## src/rtl/pwm_fade_pkg.sv

```systemverilog
// pwm_fade_pkg: shared constants for the pwm_fade brightness-ramp sequencer.
//   - host register indices (decoded from addr[3:2])
//   - CTRL bit positions
//   - FSM state encoding (IDLE / RUN / WRITE)
//   - ramp direction encoding
//   - register reset values
package pwm_fade_pkg;

  // Host register map, indexed by addr[3:2]
  localparam logic [1:0] REG_CTRL   = 2'd0;
  localparam logic [1:0] REG_STEP   = 2'd1;
  localparam logic [1:0] REG_PERIOD = 2'd2;
  localparam logic [1:0] REG_MAX    = 2'd3;

  // CTRL bit positions
  localparam int CTRL_EN_BIT   = 0;
  localparam int CTRL_MODE_BIT = 1;

  // Sequencer states
  localparam logic [1:0] ST_IDLE  = 2'd0;  // no strobes issued
  localparam logic [1:0] ST_RUN   = 2'd1;  // prescaler counting
  localparam logic [1:0] ST_WRITE = 2'd2;  // strobe cycle

  // Ramp direction
  localparam logic DIR_UP   = 1'b0;
  localparam logic DIR_DOWN = 1'b1;

  // Register reset values; MAX resets to all ones of its width
  localparam logic [1:0]  CTRL_RST   = 2'b00;
  localparam int unsigned STEP_RST   = 32'd1;
  localparam int unsigned PERIOD_RST = 32'd0;

endpackage

```

## src/rtl/fade_tick.sv

```systemverilog
// fade_tick: update-period prescaler for pwm_fade.
//   clk     in   system clock
//   resetn  in   asynchronous active-low reset
//   period  in   tick fires when the count reaches (or exceeds) this value
//   enable  in   counter runs while high, held at 0 while low
//   clear   in   synchronous clear of the count
//   tick    out  one-cycle pulse; spacing is period+1 cycles
module fade_tick
  import pwm_fade_pkg::*;
#(
  parameter int PRESCALE_W = 16
) (
  input  logic                  clk,
  input  logic                  resetn,
  input  logic [PRESCALE_W-1:0] period,
  input  logic                  enable,
  input  logic                  clear,
  output logic                  tick
);

  logic [PRESCALE_W-1:0] cnt_q;
  logic [PRESCALE_W-1:0] cnt_d;
  logic                  reached_s;

  // ">=" rather than "==" so a period lowered below the count fires at once
  // instead of wrapping the counter.
  assign reached_s = (cnt_q >= period);
  assign tick      = enable & ~clear & reached_s;

  // Next count: clear on request or when idle, restart after a tick
  always_comb begin
    cnt_d = cnt_q;
    if (clear || !enable) begin
      cnt_d = '0;
    end else if (reached_s) begin
      cnt_d = '0;
    end else begin
      cnt_d = cnt_q + PRESCALE_W'(1);
    end
  end

  // Count register
  always_ff @(posedge clk or negedge resetn) begin
    if (!resetn) begin
      cnt_q <= '0;
    end else begin
      cnt_q <= cnt_d;
    end
  end

endmodule

```

## src/rtl/pwm_fade.sv

```systemverilog
// pwm_fade: programmable brightness-ramp sequencer feeding the PWM driver.
//   clk        in   system clock
//   resetn     in   asynchronous active-low reset
//   sel        in   host select
//   wstrb      in   host write strobe (write = sel & wstrb)
//   addr       in   host byte address, addr[3:2] decoded
//   wdata      in   host write data
//   rdata      out  combinational register readback on addr
//   pwm_sel    out  PWM driver select (one cycle per level update)
//   pwm_wstrb  out  PWM driver write strobe (same cycle as pwm_sel)
//   pwm_wdata  out  zero-extended duty level
module pwm_fade
  import pwm_fade_pkg::*;
#(
  parameter int WIDTH      = 12,
  parameter int PRESCALE_W = 16
) (
  input  logic        clk,
  input  logic        resetn,
  input  logic        sel,
  input  logic        wstrb,
  input  logic [3:0]  addr,
  input  logic [31:0] wdata,
  output logic [31:0] rdata,
  output logic        pwm_sel,
  output logic        pwm_wstrb,
  output logic [31:0] pwm_wdata
);

  // Register file
  logic [1:0]            ctrl_q,   ctrl_d;
  logic [WIDTH-1:0]      step_q,   step_d;
  logic [PRESCALE_W-1:0] period_q, period_d;
  logic [WIDTH-1:0]      max_q,    max_d;

  // Sequencer state
  logic [1:0]            state_q,  state_d;
  logic [WIDTH-1:0]      level_q,  level_d;
  logic                  dir_q,    dir_d;
  logic                  sel_q,    wstrb_q;
  logic                  strobe_d;
  logic [31:0]           pwm_wdata_q, pwm_wdata_d;

  logic                  host_wr_s;
  logic                  wr_ctrl_s;
  logic                  tick_s;
  logic                  run_en_s;
  logic [WIDTH:0]        sum_s;
  logic [WIDTH-1:0]      next_level_s;
  logic                  next_dir_s;
  logic                  unused_bits_s;

  assign host_wr_s = sel & wstrb;
  assign wr_ctrl_s = host_wr_s & (addr[3:2] == REG_CTRL);
  assign run_en_s  = (state_q != ST_IDLE);

  // Byte-lane bits and wide data bits that no register stores
  assign unused_bits_s = ^{addr[1:0], wdata};

  fade_tick #(
    .PRESCALE_W (PRESCALE_W)
  ) u_fade_tick (
    .clk    (clk),
    .resetn (resetn),
    .period (period_q),
    .enable (run_en_s),
    .clear  (wr_ctrl_s),
    .tick   (tick_s)
  );

  // Host register writes
  always_comb begin
    ctrl_d   = ctrl_q;
    step_d   = step_q;
    period_d = period_q;
    max_d    = max_q;
    if (host_wr_s) begin
      case (addr[3:2])
        REG_CTRL:   ctrl_d   = wdata[CTRL_MODE_BIT:CTRL_EN_BIT];
        REG_STEP:   step_d   = wdata[WIDTH-1:0];
        REG_PERIOD: period_d = wdata[PRESCALE_W-1:0];
        REG_MAX:    max_d    = wdata[WIDTH-1:0];
        default:    ctrl_d   = ctrl_q;
      endcase
    end else begin
      ctrl_d = ctrl_q;
    end
  end

  // Register readback, zero-extended
  always_comb begin
    rdata = 32'd0;
    case (addr[3:2])
      REG_CTRL:   rdata = 32'(ctrl_q);
      REG_STEP:   rdata = 32'(step_q);
      REG_PERIOD: rdata = 32'(period_q);
      REG_MAX:    rdata = 32'(max_q);
      default:    rdata = 32'd0;
    endcase
  end

  // Next level/direction. The sum is one bit wider so level+STEP never wraps.
  // Sawtooth reuses the down direction as "at the top": the step after
  // reaching MAX drops to 0, so MAX itself is always emitted once.
  always_comb begin
    sum_s        = {1'b0, level_q} + {1'b0, step_q};
    next_level_s = level_q;
    next_dir_s   = dir_q;
    if (dir_q == DIR_UP) begin
      if (sum_s >= {1'b0, max_q}) begin
        next_level_s = max_q;
        next_dir_s   = DIR_DOWN;
      end else begin
        next_level_s = sum_s[WIDTH-1:0];
        next_dir_s   = DIR_UP;
      end
    end else if (ctrl_q[CTRL_MODE_BIT]) begin
      next_level_s = '0;
      next_dir_s   = DIR_UP;
    end else if (level_q < step_q) begin
      next_level_s = '0;
      next_dir_s   = DIR_UP;
    end else begin
      next_level_s = level_q - step_q;
      next_dir_s   = DIR_DOWN;
    end
  end

  // Sequencer FSM. A CTRL write overrides any tick in the same cycle.
  always_comb begin
    state_d     = state_q;
    level_d     = level_q;
    dir_d       = dir_q;
    strobe_d    = 1'b0;
    pwm_wdata_d = pwm_wdata_q;
    if (wr_ctrl_s) begin
      if (wdata[CTRL_EN_BIT]) begin
        // (Re)start: emit level 0 immediately
        state_d     = ST_WRITE;
        level_d     = '0;
        dir_d       = DIR_UP;
        strobe_d    = 1'b1;
        pwm_wdata_d = 32'd0;
      end else begin
        state_d = ST_IDLE;
      end
    end else begin
      case (state_q)
        ST_IDLE: state_d = ST_IDLE;
        ST_RUN, ST_WRITE: begin
          // The strobe cycle also counts toward the period, which keeps
          // strobes PERIOD+1 apart (and back-to-back when PERIOD is 0).
          if (tick_s) begin
            state_d     = ST_WRITE;
            level_d     = next_level_s;
            dir_d       = next_dir_s;
            strobe_d    = 1'b1;
            pwm_wdata_d = 32'(next_level_s);
          end else begin
            state_d = ST_RUN;
          end
        end
        default: state_d = ST_IDLE;
      endcase
    end
  end

  // Host register file flops
  always_ff @(posedge clk or negedge resetn) begin
    if (!resetn) begin
      ctrl_q   <= CTRL_RST;
      step_q   <= WIDTH'(STEP_RST);
      period_q <= PRESCALE_W'(PERIOD_RST);
      max_q    <= '1;
    end else begin
      ctrl_q   <= ctrl_d;
      step_q   <= step_d;
      period_q <= period_d;
      max_q    <= max_d;
    end
  end

  // Sequencer state and registered driver outputs
  always_ff @(posedge clk or negedge resetn) begin
    if (!resetn) begin
      state_q     <= ST_IDLE;
      level_q     <= '0;
      dir_q       <= DIR_UP;
      sel_q       <= 1'b0;
      wstrb_q     <= 1'b0;
      pwm_wdata_q <= 32'd0;
    end else begin
      state_q     <= state_d;
      level_q     <= level_d;
      dir_q       <= dir_d;
      sel_q       <= strobe_d;
      wstrb_q     <= strobe_d;
      pwm_wdata_q <= pwm_wdata_d;
    end
  end

  assign pwm_sel   = sel_q;
  assign pwm_wstrb = wstrb_q;
  assign pwm_wdata = pwm_wdata_q;

endmodule

```

## config.mk

```make
export PLATFORM = asap7
export DESIGN_NAME = pwm_fade
export DESIGN_NICKNAME = d
export VERILOG_FILES = /design/src/rtl/pwm_fade_pkg.sv /design/src/rtl/fade_tick.sv /design/src/rtl/pwm_fade.sv
export SDC_FILE = /design/constraint.sdc
export NUM_CORES = 1
export LEC_CHECK = 0
export ABC_AREA = 0
export BUFFER_PORTS_ARGS = -buffer_cell BUFx4_ASAP7_75t_R
export CAP_MARGIN = 20
export CELL_PAD_IN_SITES_DETAIL_PLACEMENT = 0
export CELL_PAD_IN_SITES_GLOBAL_PLACEMENT = 2
export CORE_MARGIN = 1
export CORE_UTILIZATION = 40
export CORNER = TC
export CTS_CLUSTER_SIZE = 20
export DETAILED_ROUTE_END_ITERATION = 7
export PLACE_DENSITY = 0.92
export SYNTH_ARGS = -nofsm -noshare
export SYNTH_HDL_FRONTEND = slang
export SYNTH_SLANG_ARGS = --single-unit
```

## constraint.sdc

```tcl
# times in ps, capacitances in fF
create_clock -name clk -period 883 [get_ports clk]
set_input_delay 88.3 -clock clk [delete_from_list [all_inputs] [get_ports clk]]
set_output_delay 88.3 -clock clk [all_outputs]
set_load 3 [all_outputs]
```

==> metrics.cfg <==
[placed_design]
gp_congestion = 0.599
preCtsSetupSlack_ps = 314
placed_area_um2 = 89.9
port_buffers = 51
dp_hpwl_mm = 1.36

[routing]
routed_wl_mm = 1.77
vias = 6052
dr.pass1.iters = 4
drc = 0
wl_m4_um = 157
wl_m2_um = 656
ant_nets = 0
routed-wl-m3_um = 889
wl_per_cell_um = 2.10
drt_iter0_drc = 237
via_per_inst = 7.19

[setup_path]
cpLargestDelayFamily = adder cells
cp_cell_sequence = INVx1 > NOR2x1 > FAx1 > INVx1 > FAx1 > INVx1 > MAJx2 > MAJx2 > MAJx2 > MAJx2 > MAJx2 > MAJx2 > FAx1 > FAx1 > XOR2x2 > AND4x1 > AO221x1
required_ps = 930
critical_path_buf_inv_count = 3
slowest_delay_ps = 75
path_class = reg -> reg
endpoint_kind = flop
reg2reg_slack_ps = 314
slowest_stage = DFFASRHQNx1
r2r_end = pwm_wdata[11]
critPathMaxFanout = 4
r2r-start = pwm_wdata[0]
critPathLaunchType = flop
crit_top_cell = MAJx2
rr_worst_depth = 17
worstPathArrival_ps = 615

[global_route]
grt_overflow = 0
use_m3_pct = 17.1
grt.total_usage_pct = 8.06
use_m4_pct = 1.80
grtUsagem2_pct = 18.0
grt_pass1_vias = 5528
top_usage_layer = M2
grt_max_degree = 74
grt_pass1_wl_mm = 2.77

[logic_synthesis]
ys_warn_count = 1
syn_area_per_cell_um2 = 0.130
yosysSeqAreaShare_pct = 33.6
ys_types = 44
yosys-top-cells-area = DFFASRHQNx1 34%, AO21x1 7.3%, BUFx2 5.5%, NOR2x1 5.1%, NAND2x1 5.0%
yosys.area.top_type = DFFASRHQNx1
ys_ff_latch = 73
synth_top_area_share_pct = 33.6
ys.flop_type = DFFASRHQNx1
synthArstFlopShare_pct = 100
synthCells = 633
syn-cell-area_um2 = 82.4

[pwr]
peakVddDrop_v = 0.000789
p_per_area_nw_per_um2 = 3440
p_leak_nw = 65.8
power_mw = 0.315

[outcome]
status = finished, final reports clean

[sta]
final.min_clock_period_ps = 569
fin_skew_ps = 4.32
fin_tns_setup_ps = 0
fin_ws_ps = 314
max-slew-margin-rel_pct = 13.8
max_freq_ghz = 1.76
hold_violations = 0
setup_violations = 0
maxSlewViolCount = 0
rsz0062_at_grt = false
finalCritPeriodShare_pct = 64.4
worst_pin_slew_ps = 276

[layout]
insertedDiodeCount = 0
areaGrowthSynthToFinish_pct = 11.3
finalNetCount = 780
postLayoutCellArea_um2 = 91.7
drive_above_1_share_pct = 30.5
fill_cells = 1025

[die]
core_um2 = 201
die_y_um = 16.4
io_pins = 106
die_area_um2 = 267
start_util_pct = 41.0
fp-row-count = 52
chipWidth_um = 16.4

[clock_tree]
cts_tree = built
cts_sinks = 73
clkTransAtPathRegs_ps = 26
postCtsSetupBuffers = 0
cts_hold_buf = 0
cts_max_level = 3
clkLatencyLatePin_ps = 64
cts_resized = 0
clk_path_buf_depth = 2
numCtsBuffers = 9
cts_root_buf = BUFx4

[run]
drv_cap = 0

[worst_hold_path]
hold_start = wdata[15]
hp-class = in -> reg
whs_path_depth = 2
min_to = period_q[15]

==> metrics by stage <==
step                      cells  utilization (%)  hold WS (ps)
after floorplan             740                -          61.6
after global placement      826             44.8          70.1
after detailed placement    826             44.8          72.1
after CTS                   842             45.7          48.9
after global routing        842             45.7          46.6
final                       842             45.7          50.4
==> state kept, by name (all words and copies together) (netlist names) <==
name / cells
max_q: 12
step_q: 12
pwm_wdata: 12
u_fade_tick.cnt_q: 16
state_q: 2
ctrl_q: 2
period_q: 16
dir_q: 1
==> final cells by class <==
cell class                      count  area (um2)  share of cell area [%]
Multi-Input combinational cell    424        46.4                    50.6
Sequential cell                    73        27.7                    30.2
Timing Repair Buffer               51        5.21                    5.67
Tie cell                          109        4.77                    5.20
Tap cell                          104        3.03                    3.31
Inverter                           65        2.84                    3.10
Clock buffer                       13        1.55                    1.68
Clock inverter                      3       0.262                   0.286
==> layout by cell type, fill, tap and decap left out, types with 3 or more instances in the layout <==
cell / n
DFFASRHQNx1: 73
TIEHIx1: 73
AO21x1: 69
INVx1: 65
BUFx4: 60
NOR2x1: 48
NAND2x1: 47
TIELOx1: 36
OA211x2: 25
OA21x2: 24
AND3x1: 22
XNOR2x2: 21
MAJx2: 20
AND2x2: 20
OR2x2: 19
XOR2x2: 15
OR3x1: 11
OAI21x1: 8
AND4x1: 8
FAx1: 7
OR4x1: 6
AO22x1: 5
AO221x1: 5
AOI22x1: 4
OAI22x1: 4
AOI211x1: 4
AO32x1: 4
AO222x2: 4
AND5x1: 3
OR5x1: 3
OA22x2: 3
==> cells in the mapped netlist (4+ instances only) <==
cell type and n:
AND4x1 8, AOI211x1 4, FAx1 7, OR2x2 19, INVx1 65, AO22x1 5, AO221x1 5, MAJx2 20
AO32x1 4, XOR2x2 15, OAI22x1 4, AND2x2 20, AOI22x1 4, OR4x1 6, OA21x2 24, OR3x1 11
XNOR2x2 21, DFFASRHQNx1 73, OAI21x1 8, NOR2x1 48, AO21x1 69, AO222x2 4, NAND2x1 47, BUFx2 62
AND3x1 22, OA211x2 25
==> worst max-delay path by stage <==
stage	startpoint	cells after the start	endpoint	slack (ps)
floorplan	pwm_wdata[0]	17	pwm_wdata[11]	341
global placement	step_q[0]	12	pwm_wdata[2]	319
detailed placement	step_q[0]	12	pwm_wdata[2]	314
CTS	pwm_wdata[0]	17	pwm_wdata[11]	316
global route	step_q[0]	12	pwm_wdata[2]	298
finish	pwm_wdata[0]	17	pwm_wdata[11]	314
==> cell families after synthesis <==
| group | count (synthesis) | share of synthesized area, % |
|---|---|---|
| AOI/OAI and AO/OA | 168 | 22.9 |
| xor gates and xnor gates | 38 | 7.43 |
| adders and majority gates | 27 | 4.92 |
| buffers and inverters | 134 | 10.0 |
| DFF | 73 | 33.6 |
| other | 2 | 0.106 |
| and+or+nand+nor | 191 | 21.0 |
==> power by group <==
| part | internal [mW] | total (mW) | switching (mW) | leakage, nW |
|---|---|---|---|---|
| Clock | 0.0334 | 0.0696 | 0.0362 | 2.23 |
| Combinational | 0.0676 | 0.137 | 0.0691 | 51.9 |
| Sequential | 0.0878 | 0.109 | 0.0213 | 11.7 |
==> layer usage <==
layer	vias up	part of all wire [%]
M2	3357	37
M6	0	0
M7	-	0
M1	2199	-
M3	422	50
M5	2	3.5
M4	72	8.9
(Power assumes the default switching activity.)
